[src/rtl/alu_pkg.sv]
// Shared definitions for the integer execute sequencer: funct codes, ALU controls,
// the idle mux select, FSM state encoding and the decoded operation classes.
package alu_pkg;

  localparam logic [5:0] F_AND   = 6'b100100;
  localparam logic [5:0] F_OR    = 6'b100101;
  localparam logic [5:0] F_ADD   = 6'b100000;
  localparam logic [5:0] F_SUB   = 6'b100010;
  localparam logic [5:0] F_SLT   = 6'b101010;
  localparam logic [5:0] F_SLL   = 6'b000000;
  localparam logic [5:0] F_MFHI  = 6'b010000;
  localparam logic [5:0] F_MFLO  = 6'b010010;
  localparam logic [5:0] F_MULTU = 6'b011001;

  localparam logic [2:0] ALU_AND = 3'b000;
  localparam logic [2:0] ALU_OR  = 3'b001;
  localparam logic [2:0] ALU_ADD = 3'b010;
  localparam logic [2:0] ALU_SUB = 3'b110;
  localparam logic [2:0] ALU_SLT = 3'b111;

  // Not a decoded funct, so the result mux outputs zero.
  localparam logic [5:0] IDLE_SEL = 6'b111111;

  typedef enum logic [2:0] {
    S_IDLE  = 3'd0,
    S_EXEC  = 3'd1,
    S_MLOAD = 3'd2,
    S_MULT  = 3'd3,
    S_MWB   = 3'd4,
    S_ERR   = 3'd5,
    S_DONE  = 3'd6
  } state_t;

  typedef enum logic [2:0] {
    CLS_ALU   = 3'd0,
    CLS_SHIFT = 3'd1,
    CLS_HILO  = 3'd2,
    CLS_MULT  = 3'd3,
    CLS_NONE  = 3'd4
  } op_class_t;

endpackage

[src/rtl/alu_op_sequencer_if.sv]
// Issue-side request and datapath control bundle of the execute sequencer.
// Handshake: start is a one-cycle strobe taken only while busy is low; each
// accepted start produces exactly one done pulse, and starts seen while busy are dropped.
interface alu_op_sequencer_if #(
  parameter int CNT_W = 5
);
  logic             start;
  logic [5:0]       funct;
  logic             busy;
  logic             done;
  logic             err;
  logic [5:0]       mux_sel;
  logic [2:0]       alu_ctrl;
  logic             rf_we;
  logic             mult_load;
  logic             mult_step;
  logic             hilo_we;
  logic [CNT_W-1:0] iter_cnt;
  alu_pkg::state_t  state;

  modport master (
    output start, funct,
    input  busy, done, err, mux_sel, alu_ctrl, rf_we,
           mult_load, mult_step, hilo_we, iter_cnt, state
  );

  modport slave (
    input  start, funct,
    output busy, done, err, mux_sel, alu_ctrl, rf_we,
           mult_load, mult_step, hilo_we, iter_cnt, state
  );
endinterface

[src/rtl/funct_decode.sv]
// Combinational R-type funct decoder: operation class, ALU control and legality.
// Shared with the hazard and forwarding logic.
module funct_decode
  import alu_pkg::*;
(
  input  logic [5:0] funct,
  output op_class_t  op_class,
  output logic [2:0] alu_ctrl,
  output logic       legal
);

  always_comb begin
    op_class = CLS_NONE;
    alu_ctrl = ALU_AND;
    legal    = 1'b1;
    case (funct)
      F_AND:   begin op_class = CLS_ALU; alu_ctrl = ALU_AND; end
      F_OR:    begin op_class = CLS_ALU; alu_ctrl = ALU_OR;  end
      F_ADD:   begin op_class = CLS_ALU; alu_ctrl = ALU_ADD; end
      F_SUB:   begin op_class = CLS_ALU; alu_ctrl = ALU_SUB; end
      F_SLT:   begin op_class = CLS_ALU; alu_ctrl = ALU_SLT; end
      F_SLL:   op_class = CLS_SHIFT;
      F_MFHI:  op_class = CLS_HILO;
      F_MFLO:  op_class = CLS_HILO;
      F_MULTU: op_class = CLS_MULT;
      default: legal = 1'b0;
    endcase
  end

endmodule

[src/rtl/alu_op_sequencer.sv]
// Control FSM timing one R-type operation per start: single-cycle ALU/shift/HI-LO
// reads, a MULT_CYCLES-iteration shift-add MULTU, and an error path for bad functs.
module alu_op_sequencer
  import alu_pkg::*;
#(
  parameter int MULT_CYCLES = 32,
  parameter int CNT_W       = 5
) (
  input logic               clk,
  input logic               reset,
  alu_op_sequencer_if.slave bus
);

  localparam logic [CNT_W-1:0] ITER_LAST = CNT_W'(MULT_CYCLES - 1);

  state_t           state;
  state_t           state_nxt;
  logic [5:0]       op_reg;
  logic [2:0]       ctrl_reg;
  logic             err_reg;
  logic [CNT_W-1:0] iter_cnt;

  op_class_t  dec_class;
  logic [2:0] dec_ctrl;
  logic       dec_legal;

  funct_decode u_decode (
    .funct    (bus.funct),
    .op_class (dec_class),
    .alu_ctrl (dec_ctrl),
    .legal    (dec_legal)
  );

  // Decode results are latched with the funct so every output stays Moore.
  always_ff @(posedge clk) begin
    if (reset) begin
      state    <= S_IDLE;
      op_reg   <= '0;
      ctrl_reg <= ALU_AND;
      err_reg  <= 1'b0;
      iter_cnt <= '0;
    end else begin
      state <= state_nxt;
      if (state == S_IDLE && bus.start) begin
        op_reg   <= bus.funct;
        ctrl_reg <= dec_ctrl;
        err_reg  <= ~dec_legal;
      end
      if (state == S_MLOAD) begin
        iter_cnt <= '0;
      end else if (state == S_MULT) begin
        iter_cnt <= (iter_cnt == ITER_LAST) ? '0 : iter_cnt + 1'b1;
      end
    end
  end

  always_comb begin
    state_nxt = state;
    case (state)
      S_IDLE: begin
        if (bus.start) begin
          case (dec_class)
            CLS_ALU, CLS_SHIFT, CLS_HILO: state_nxt = S_EXEC;
            CLS_MULT:                     state_nxt = S_MLOAD;
            default:                      state_nxt = S_ERR;
          endcase
        end
      end
      S_EXEC:  state_nxt = S_DONE;
      S_MLOAD: state_nxt = S_MULT;
      S_MULT:  state_nxt = (iter_cnt == ITER_LAST) ? S_MWB : S_MULT;
      S_MWB:   state_nxt = S_DONE;
      S_ERR:   state_nxt = S_DONE;
      S_DONE:  state_nxt = S_IDLE;
      default: state_nxt = S_IDLE;
    endcase
  end

  always_comb begin
    bus.busy      = (state != S_IDLE);
    bus.done      = 1'b0;
    bus.err       = 1'b0;
    bus.mux_sel   = IDLE_SEL;
    bus.alu_ctrl  = ALU_AND;
    bus.rf_we     = 1'b0;
    bus.mult_load = 1'b0;
    bus.mult_step = 1'b0;
    bus.hilo_we   = 1'b0;
    case (state)
      S_EXEC: begin
        bus.mux_sel  = op_reg;
        bus.alu_ctrl = ctrl_reg;
        bus.rf_we    = 1'b1;
      end
      S_MLOAD: bus.mult_load = 1'b1;
      S_MULT:  bus.mult_step = 1'b1;
      S_MWB:   bus.hilo_we   = 1'b1;
      S_DONE: begin
        bus.done = 1'b1;
        bus.err  = err_reg;
      end
      default: ;
    endcase
  end

  assign bus.iter_cnt = iter_cnt;
  assign bus.state    = state;

endmodule

[src/flat_wrapper.sv]
// flat-port wrapper written by rule: the top's interface ports become plain ports
module alu_op_sequencer_flat import alu_pkg::*;
#(
  parameter int MULT_CYCLES = 32,
  parameter int CNT_W       = 5
)
  (clk, reset, bus_start, bus_funct, bus_busy, bus_done, bus_err, bus_mux_sel, bus_alu_ctrl, bus_rf_we, bus_mult_load, bus_mult_step, bus_hilo_we, bus_iter_cnt, bus_state);
  alu_op_sequencer_if #(.CNT_W(CNT_W)) bus_i ();
  input logic clk;
  input logic reset;
  input wire logic [$bits(bus_i.start)-1:0] bus_start;
  input wire logic [$bits(bus_i.funct)-1:0] bus_funct;
  output wire logic [$bits(bus_i.busy)-1:0] bus_busy;
  output wire logic [$bits(bus_i.done)-1:0] bus_done;
  output wire logic [$bits(bus_i.err)-1:0] bus_err;
  output wire logic [$bits(bus_i.mux_sel)-1:0] bus_mux_sel;
  output wire logic [$bits(bus_i.alu_ctrl)-1:0] bus_alu_ctrl;
  output wire logic [$bits(bus_i.rf_we)-1:0] bus_rf_we;
  output wire logic [$bits(bus_i.mult_load)-1:0] bus_mult_load;
  output wire logic [$bits(bus_i.mult_step)-1:0] bus_mult_step;
  output wire logic [$bits(bus_i.hilo_we)-1:0] bus_hilo_we;
  output wire logic [$bits(bus_i.iter_cnt)-1:0] bus_iter_cnt;
  output wire logic [$bits(bus_i.state)-1:0] bus_state;
  assign bus_i.start = bus_start;
  assign bus_i.funct = bus_funct;
  assign bus_busy = bus_i.busy;
  assign bus_done = bus_i.done;
  assign bus_err = bus_i.err;
  assign bus_mux_sel = bus_i.mux_sel;
  assign bus_alu_ctrl = bus_i.alu_ctrl;
  assign bus_rf_we = bus_i.rf_we;
  assign bus_mult_load = bus_i.mult_load;
  assign bus_mult_step = bus_i.mult_step;
  assign bus_hilo_we = bus_i.hilo_we;
  assign bus_iter_cnt = bus_i.iter_cnt;
  assign bus_state = bus_i.state;
  alu_op_sequencer #(.MULT_CYCLES(MULT_CYCLES), .CNT_W(CNT_W)) u_core (.clk(clk), .reset(reset), .bus(bus_i));
endmodule
[config.mk]
export PLATFORM = asap7
export DESIGN_NAME = alu_op_sequencer_flat
export DESIGN_NICKNAME = d
export VERILOG_FILES = /design/src/rtl/alu_pkg.sv /design/src/rtl/alu_op_sequencer_if.sv /design/src/rtl/funct_decode.sv /design/src/rtl/alu_op_sequencer.sv /design/src/flat_wrapper.sv
export SDC_FILE = /design/constraint.sdc
export NUM_CORES = 1
export LEC_CHECK = 0
export BUFFER_PORTS_ARGS = -buffer_cell BUFx2_ASAP7_75t_R
export CAP_MARGIN = 5
export CORE_UTILIZATION = 56
export CORNER = TC
export CTS_CLUSTER_SIZE = 28
export DETAILED_ROUTE_END_ITERATION = 12
export PLACE_DENSITY_LB_ADDON = 0.25
export RECOVER_POWER = 100
export SLEW_MARGIN = 5
export SYNTH_ARGS = -nofsm -noshare
export SYNTH_HDL_FRONTEND = slang
export SYNTH_SLANG_ARGS = --single-unit
[constraint.sdc]
# times in ps, capacitances in fF
create_clock -name clk -period 510 [get_ports clk]
set_clock_uncertainty 15 [all_clocks]
set_input_delay 51 -clock clk [delete_from_list [all_inputs] [get_ports clk]]
set_output_delay 51 -clock clk [all_outputs]
set_load 0.5 [all_outputs]
==> results of run 1 <==
-- worst max-delay path by stage --
| stage | start | end | slack [ps] | depth (start not counted) |
|---|---|---|---|---|
| floorplan | u_core.bus.state[0]$_SDFFE_PP0P_ | u_core.bus.iter_cnt[4]$_SDFFE_PP0P_ | 262 | 5 |
| global placement | u_core.bus.state[1]$_SDFFE_PP0P_ | bus_mux_sel[2] | 236 | 5 |
| detailed placement | u_core.bus.state[1]$_SDFFE_PP0P_ | bus_mux_sel[1] | 231 | 5 |
| CTS | u_core.bus.state[1]$_SDFFE_PP0P_ | bus_mux_sel[2] | 176 | 5 |
| global route | u_core.bus.state[1]$_SDFFE_PP0P_ | bus_mux_sel[4] | 135 | 5 |
| finish | u_core.bus.state[1]$_SDFFE_PP0P_ | bus_mux_sel[0] | 146 | 5 |
-- synth_stat cells --
cell      instances  area share [%]
NAND2x1          20              12
DFFHQNx1         18              36
INVx1            14             4.2
AND3x1           12             7.2
OA211x2          11             8.9
NOR2x1            8             4.8
OA21x2            5             3.5
OR3x1             5             3.0
AO21x1            4             2.4
AND5x1            2             1.6
AOI211x1          2             2.4
BUFx3             2             1.2
INVx2             2            0.80
OAI21x1           2             1.6
AND2x2            1            0.60
AND3x2            1            0.70
AND4x1            1            0.70
BUFx2             1            0.50
BUFx6f            1             1.0
INVx3             1            0.50
INVx4             1            0.60
NAND2x2           1             1.0
OAI22x1           1             1.0
OR2x2             1            0.60
OR4x1             1            0.70
OR5x1             1            0.80
XNOR2x1           1             1.2
-- worst register-to-register path, stage by stage (launching register included) --
cell      delay, ps
DFFHQNx1         88
AND3x1           39
NAND2x1          73
NOR2x1           33
OA21x2           25
AOI211x1         14
-- per-stage QoR --
stage | area, um^2 | cells | total power, mW
3_5_place_dp | 17.5 | 184 | 0.152
2_1_floorplan | 14.5 | 120 | 0.134
3_3_place_gp | 17.5 | 184 | 0.151
6_report | 17.7 | 188 | 0.170
5_1_grt | 17.7 | 188 | 0.176
4_1_cts | 17.8 | 188 | 0.173
-- power by group --
group          total, mW  internal [mW]  switching (mW)
registers         0.0732         0.0597          0.0135
clock network     0.0229        0.00966          0.0132
logic             0.0735         0.0377          0.0358
-- kinds of logic after synthesis --
| family | share of synthesized area, % |
|---|---|
| compound gates | 19.8 |
| flops | 36.2 |
| simple gates | 33.9 |
| xor+xnor | 1.21 |
| buf+inv | 8.85 |
-- cell type report --
type	count	area, um^2	area share (%)
clock buffer	4	0.335	1.90
inverter	18	0.831	4.70
multi-input combinational	80	7.89	44.6
sequential	18	5.25	29.7
tap	36	1.05	5.94
timing repair buffer	32	2.33	13.2
-- routing by layer --
metal | share of wire (%) | vias to the layer above
M1 | - | 470
M2 | 36 | 597
M3 | 51 | 51
M4 | 7.8 | 20
M5 | 4.4 | 0
M6 | 0 | 0
M7 | 0 | -
==> metrics.md, run 1 <==
| Metric | Value |
|---|---|
| Fmax | about 2700 MHz |
| WHS Endpoint | u_core.ctrl_reg[0]$_SDFFE_PP0P_ |
| Initial DRC Count | 17 |
| Longest Clk Path Bufs | 2 |
| Pleak | around 15 nW |
| R2R cell count | 5 |
| Root buf cell | BUFx2 |
| Fin crit share | about 71% |
| Largest net degree at the start of global routing | 19 |
| Synth warnings | 1 |
| Fin. max-slew vios | 0 |
| PostCTS Resize Cnt | 0 |
| H-tree depth | 1 |
| Area of the die | between 50 and 60 um^2 |
| R2r endpoint | u_core.ctrl_reg[0]$_SDFFE_PP0P_ |
| Fin Setup TNS | 0 ps |
| Setup ws final | approximately 150 ps |
| Slew margin rel. | between 50% and 60% |
| Remaining Overflow, GRT | 0 |
| M4 Usage GRT | 2.42% |
| Antenna Nets Post-Route | 0 |
| ANT cells | 0 |
| Max IR drop VDD | roughly 5400 uV |
| CTS hold repair buffers | 0 |
| Slew @ Worst Pin | between 100 and 150 ps |
| Die Y | roughly 7.1 um |
| FF-to-FF setup slack | ~210 ps |
| Cell Area, Synth | about 14 um^2 |
| Via/cell ratio | between 6 and 7 |
| Max Cap Viol | 0 |
| Sequential area share after synthesis | about 36% |
| Worst Setup Start Kind | register |
| Leading cell type in the layout, fill and taps excluded | BUFx2 |
| Endpoints failing setup | 0 |
| DIE WIDTH | just over 7 um |
| Tmin final | approximately 360 ps |
| CP required | between 400 and 500 ps |
| Final core occ | between 70% and 80% |
| Vias in the first global route | around 1,100 |
| Status | completed |
| Hold WS | 3.23 ps |
| CTS tree | done |
| Std-Cell Rows | 18 |
| Io pins | 33 |
| IO Port Bufs | 32 |
| Clk Latency, worst-skew pair | 45 ps |
| Worst Path Max Fanout | 9 |
| Fillers | between 100 and 150 |
| Cell family with most CP delay | buffers and inverters |
| Critical path class | register to output pin |
| Reg-to-reg startpoint | u_core.bus.state[0]$_SDFFE_PP0P_ |
| Post-Synthesis Cells | between 100 and 150 |
| Slowest cell on crit path | DFFHQNx1 |
| M2 usage | between 10% and 20% |
| Mean post-synth cell area | approximately 0.12 um^2 |
| First-pass GRT wire length | 454 um |
| Final hold vios | 0 |
| GPL Wtd Cong | 0.512 |
| Post-CTS Repair Setup Buffers | 0 |
| Arrival @ worst endpoint | between 200 and 300 ps |
| Register bit total from synthesis | 18 |
| RSZ-0062 raised after global routing | false |
| Nets | about 160 |
| Buf+Inv Stages, Crit Path | 3 |
| DR vias | between 1,000 and 1,500 |
| DP Wirelength | 217 um |
| P&R area growth vs syn | 22.0% |
| Hold Path Origin | reset |
| Synth Net Count | approximately 130 |
| DRC violation count after routing | 0 |
| Pre-CTS setup slack | approximately 230 ps |
| CTS clock-pin slew for the worst setup and hold paths | 32 ps |
| GRT busiest layer | M3 |
| Layout cell share with drive strength beyond 1 | about 36% |
| Hold path depth | 2 |
| CP Capture Type | output pin |
| Max FFs per register | 6 |
| Wire length on M4 | between 20 and 25 um |
| Placeable Area | roughly 24 um^2 |
| Grt M3 use | between 10 and 15% |
| Clock sink count | 18 |
| Max stage delay on crit path | ~83 ps |
| CTS buffer count | 3 |
| HP Class | input pin to register |
| Distinct cells, synth | 27 |
| Power per cell area | roughly 9600 nW/um^2 |
| GR Util All Layers | approximately 6.8% |
| Most frequent CP cell | INVx1 |
| CP cell instances | INVx1 -> OR3x1 -> INVx1 -> NAND2x1 -> BUFx2 |
| M2 Routed Length | 97 um |
| Wire length per cell | about 1.4 um |
| Detail Route M3 WL | ~140 um |
| Starting Density | around three fifths |
| TritonRoute pass-1 iters | 2 |
| Highest-count cells in the layout ignoring fill and taps | 35 x BUFx2, 21 x NAND2x1, 18 x DFFHQNx1 |
| Detailed-route wire length | around 270 um |
Power figures use the tool's default switching activity.
==> run 2: changes to the inputs <==
--- a/config.mk
+++ b/config.mk
@@ -7,7 +7,7 @@
 export LEC_CHECK = 0
 export BUFFER_PORTS_ARGS = -buffer_cell BUFx2_ASAP7_75t_R
 export CAP_MARGIN = 5
-export CORE_UTILIZATION = 56
+export CORE_UTILIZATION = 47
 export CORNER = TC
 export CTS_CLUSTER_SIZE = 28
 export DETAILED_ROUTE_END_ITERATION = 12
==> constraint.sdc (replaced) <==
# times in ps, capacitances in fF
create_clock -name clk -period 310 [get_ports clk]
set_clock_uncertainty 15 [all_clocks]
set_input_delay 31 -clock clk [delete_from_list [all_inputs] [get_ports clk]]
set_output_delay 31 -clock clk [all_outputs]
set_load 0.5 [all_outputs]
==> metrics.md, run 2 (same netlist as run 1, synthesis figures left out) <==
| Metric | Value |
|---|---|
| Status | completed |
| Highest-count cells in the layout ignoring fill and taps | 41 x BUFx2, 21 x NAND2x1, 16 x DFFHQNx1 |
| ANT cells | 0 |
| DRC violation count after routing | 0 |
| Fin crit share | a little over nine tenths |
| GR Util All Layers | under 10% |
| Pre-CTS setup slack | 43.9 ps |
| Initial DRC Count | 10 |
| Placeable Area | 29.7 um^2 |
| Root buf cell | BUFx2 |
| Std-Cell Rows | 20 |
| Layout cell share with drive strength beyond 1 | around 41% |
| Endpoints failing setup | 0 |
| Slew margin rel. | 53.3% |
| Fillers | between 150 and 200 |
| Worst Setup Start Kind | register |
| Max IR drop VDD | around 8200 uV |
| Worst Path Max Fanout | 7 |
| Final hold vios | 0 |
| Starting Density | 48.7% |
| DP Wirelength | between 200 and 250 um |
| Detailed-route wire length | ~280 um |
| Io pins | 33 |
| Clk Latency, worst-skew pair | 44 ps |
| CP required | between 200 and 300 ps |
| Max Cap Viol | 0 |
| GPL Wtd Cong | 0.502 |
| Wire length per cell | approximately 1.4 um |
| Clock sink count | 18 |
| HP Class | input pin to register |
| H-tree depth | 1 |
| CTS buffer count | 3 |
| Area occupied by multi-input gates | between 7 and 8 um^2 |
| RSZ-0062 raised after global routing | false |
| CTS clock-pin slew for the worst setup and hold paths | roughly 30 ps |
| Antenna Nets Post-Route | 0 |
| TritonRoute pass-1 iters | 4 |
| P&R area growth vs syn | 25.5% |
| Slew @ Worst Pin | approximately 150 ps |
| Fmax | about 3400 MHz |
| Area of the die | 57.0 um^2 |
| Vias in the first global route | ~1,100 |
| Arrival @ worst endpoint | 252 ps |
| Die Y | about 7.6 um |
| CTS tree | done |
| Leading cell type in the layout, fill and taps excluded | BUFx2 |
| Tmin final | ~300 ps |
| Longest Clk Path Bufs | 2 |
| Pleak | roughly 16 nW |
| Sequential Area | 5.28 um^2 |
| Max FFs per register | 6 |
| First-pass GRT wire length | 464 um |
| Fin Setup TNS | 0 ps |
| Power, Total | 0.278 mW |
| Setup ws final | 12.5 ps |
| Via/cell ratio | 5.73 |
| Largest net degree at the start of global routing | 19 |
| IO Port Bufs | 32 |
| Power per cell area | between 15,000 and 20,000 nW/um^2 |
| DR vias | roughly 1,100 |
| Critical path class | register to output pin |
| Nets | roughly 170 |
| CP Capture Type | output pin |
| DIE WIDTH | 7.55 um |
| Remaining Overflow, GRT | 0 |
| Fin. max-slew vios | 0 |
==> run 2: critical path, cell delays in order (launching register included) <==
cell	delay [ps]
DFFHQNx2	79
INVx4	15
OR3x1	47
INVx2	31
NAND2x1	13
BUFx2	20
==> run 2: repair_timing <==
action,4_1_cts,5_1_grt
gates resized for setup,2,0
hold buffers,2,1
endpoints found under the setup margin,6,6
setup buffers,0,2
endpoints found under the hold margin,2,1
==> run 2: per-stage QoR <==
| stage | utilization, % | cell area [um^2] | cells | hold WS, ps |
|---|---|---|---|---|
| after floorplan | - | 14.5 | 120 | 11.7 |
| after global routing | 61.2 | 18.2 | 197 | 2.71 |
| after CTS | 60.8 | 18.1 | 194 | 1.23 |
| after global placement | 59.5 | 17.7 | 189 | 37.2 |
| after detailed placement | 59.5 | 17.7 | 189 | 37.3 |
| final | 61.2 | 18.2 | 197 | 5.98 |
==> run 2: power by group <==
part / switching, mW / internal (mW)
combinational: 0.0624 / 0.0665
sequential: 0.0205 / 0.0991
clock: 0.0198 / 0.0101
total: 0.103 / 0.176
==> run 2: final cells by class <==
type	count	area share, %
multi-input combinational	80	43.3
sequential	18	29.0
timing repair buffer	38	15.2
tap	40	6.41
inverter	18	4.81
clock buffer	3	1.20
==> run 2: path summary, 6_finish.rpt <==
path | startpoint | to | slack [ps] | cells past startpoint
max | u_core.bus.state[2]$_SDFFE_PP0P_ | bus_mux_sel[1] | 12 | 5
min | bus_funct[0] | u_core.op_reg[0]$_SDFFE_PP0P_ | 6 | 2
max reg2reg | u_core.bus.state[2]$_SDFFE_PP0P_ | u_core.ctrl_reg[0]$_SDFFE_PP0P_ | 20 | 5
min reg2reg | u_core.ctrl_reg[0]$_SDFFE_PP0P_ | u_core.ctrl_reg[0]$_SDFFE_PP0P_ | 45 | 1
==> run 2: layer usage <==
layer	track usage (%)	vias to the layer above	routed length [um]
M7	0	-	0
M6	0	0	0
M5	2.13	0	8
M4	2.95	14	30
M3	12.2	62	133
M2	12.8	572	106
M1	-	481	-
==> run 3: changes to the inputs <==
--- a/config.mk
+++ b/config.mk
@@ -7,7 +7,7 @@
 export LEC_CHECK = 0
 export BUFFER_PORTS_ARGS = -buffer_cell BUFx2_ASAP7_75t_R
 export CAP_MARGIN = 5
-export CORE_UTILIZATION = 47
+export CORE_UTILIZATION = 52
 export CORNER = TC
 export CTS_CLUSTER_SIZE = 28
 export DETAILED_ROUTE_END_ITERATION = 12
==> constraint.sdc (replaced) <==
# times in ps, capacitances in fF
create_clock -name clk -period 330 [get_ports clk]
set_clock_uncertainty 15 [all_clocks]
set_input_delay 33 -clock clk [delete_from_list [all_inputs] [get_ports clk]]
set_output_delay 33 -clock clk [all_outputs]
set_load 0.5 [all_outputs]
==> metrics.md, run 3 (same netlist as run 1, synthesis figures left out) <==
| Metric | Value |
|---|---|
| GR Util All Layers | under 10% |
| Comb pwr share | approximately 45% |
| Placeable Area | between 20 and 30 um^2 |
| CTS buffer count | 3 |
| Cell family with most CP delay | flip-flops |
| Clk Latency, worst-skew pair | between 40 and 50 ps |
| DIE WIDTH | a little over 7 um |
| Max stage delay on crit path | slightly below 90 ps |
| IO Port Bufs | 32 |
| CTS clock-pin slew for the worst setup and hold paths | 30 ps |
| Slew @ Worst Pin | approximately 150 ps |
| Register share of total power | ~44% |
| ANT cells | 0 |
| CTS hold repair buffers | 1 |
| Largest net degree at the start of global routing | 19 |
| PostCTS Resize Cnt | 0 |
| Leading cell type in the layout, fill and taps excluded | BUFx2 |
| Max Cap Viol | 0 |
| Int Pwr | roughly 0.16 mW |
| Starting Density | between 50% and 60% |
| H-tree depth | 1 |
| Finished Layout Cells | 190 |
| Io pins | 33 |
| Sw Pwr | 0.0955 mW |
| Critical path class | register to output pin |
| Nets | 163 |
| Fmax | 3150 MHz |
| Endpoints failing setup | 0 |
| Status | completed |
| Non-Filler Cell Area, Final | between 15 and 20 um^2 |
| HP Class | input pin to register |
| Die Y | 7.28 um |
| Clk network pwr share | roughly 11% |
| First-pass GRT wire length | 422 um |
| Fin. max-slew vios | 0 |
| CTS tree | done |
| Pre-CTS setup slack | about 64 ps |
| Fin Setup TNS | 0 ps |
| Initial DRC Count | 15 |
| FF-to-FF setup slack | 32 ps |
| RSZ-0062 raised after global routing | false |
| Worst Setup Start Kind | register |
| Setup ws final | 13.0 ps |
| Max FFs per register | 6 |
| P&R area growth vs syn | 22.4% |
| Final hold vios | 0 |
| CP required | approximately 280 ps |
| Root buf cell | BUFx2 |
| Vias in the first global route | about 1,100 |
| Slowest cell on crit path | DFFHQNx1 |
| Power per cell area | between 10,000 and 15,000 nW/um^2 |
| Longest Clk Path Bufs | 2 |
| Remaining Overflow, GRT | 0 |
| Antenna Nets Post-Route | 0 |
| Buf+Inv Stages, Crit Path | 3 |
| DRC violation count after routing | 0 |
| TritonRoute pass-1 iters | 2 |
| Slew margin rel. | 53.2% |
| Fillers | 147 |
| Worst Path Max Fanout | 9 |
| Pleak | 15.3 nW |
| Clock sink count | 18 |
| Layout cell share with drive strength beyond 1 | between 30% and 40% |
| Wire length per cell | roughly 1.4 um |
| Tmin final | roughly 320 ps |
| Sw Share | 37.3% |
| DP Wirelength | roughly 210 um |
| Fin crit share | between 90% and 100% |
| Std-Cell Rows | 19 |
| Power, Total | around 0.26 mW |
| Area of the die | between 50 and 60 um^2 |
| Dpl cell area | roughly 18 um^2 |
| Post-CTS Repair Setup Buffers | 0 |
| DR vias | between 1,000 and 1,500 |
| Highest-count cells in the layout ignoring fill and taps | 36 x BUFx2, 21 x NAND2x1, 18 x DFFHQNx1 |
| CP Capture Type | output pin |
| Arrival @ worst endpoint | between 200 and 300 ps |
| Via/cell ratio | 5.88 |
| Detailed-route wire length | between 200 and 300 um |
| Max IR drop VDD | ~7500 uV |
| Placed Cells | 186 |
| CP cell instances | INVx3 -> OR3x1 -> INVx2 -> NAND2x1 -> BUFx2 |
| GPL Wtd Cong | 0.516 |
==> run 3: changes by cell type in the layout (fill, tap and decap cells not counted) <==
cell / before / now
DFFHQNx1: 16 / 18
DFFHQNx2: 2 / 0
BUFx2: 41 / 36
==> run 3: stage by stage <==
stage	hold WS (ps)	util, %
finish	1.86	66.0
global route	0.747	66.0
floorplan	13.7	-
detailed placement	39.6	65.3
global placement	38.5	65.3
CTS	1.73	66.4
==> run 3: cell type report <==
type	count	area [um^2]	area share (%)
clock buffer	3	0.219	1.23
inverter	18	0.875	4.93
timing repair buffer	33	2.41	13.6
sequential	18	5.25	29.6
tap	38	1.11	6.24
multi-input combinational	80	7.89	44.5
==> run 3: worst min-delay path, stage by stage <==
cell and delay, ps:
BUFx2 13, BUFx2 21, AOI211x1 11
==> run 3: worst paths after layout <==
| kind | end | depth (start not counted) | from |
|---|---|---|---|
| worst max-delay path | bus_mux_sel[3] | 5 | u_core.bus.state[1]$_SDFFE_PP0P_ |
| worst min-delay path | u_core.ctrl_reg[0]$_SDFFE_PP0P_ | 3 | reset |
| worst max register to register | u_core.ctrl_reg[0]$_SDFFE_PP0P_ | 5 | u_core.bus.state[1]$_SDFFE_PP0P_ |
| worst min register to register | u_core.ctrl_reg[0]$_SDFFE_PP0P_ | 1 | u_core.ctrl_reg[0]$_SDFFE_PP0P_ |
==> run 3: layer usage <==
metal,up-vias,part of all wire [%],wire length [um],GRT usage [%]
M3,62,49,130,13.3
M2,565,34,91,11.2
M1,471,-,-,-
M6,0,0,0,0
M7,-,0,0,0
M5,0,4.9,13,2.74
M4,19,12,31,3.49
==> run 3: power by group through the flow <==
stage | registers, mW | clock network, mW | logic, mW
after global routing | 0.115 | 0.0304 | 0.120
final | 0.114 | 0.0283 | 0.114
after CTS | 0.114 | 0.0288 | 0.118
after global placement | 0.116 | 0 | 0.117
after floorplan | 0.105 | 0 | 0.102
after detailed placement | 0.117 | 0 | 0.117
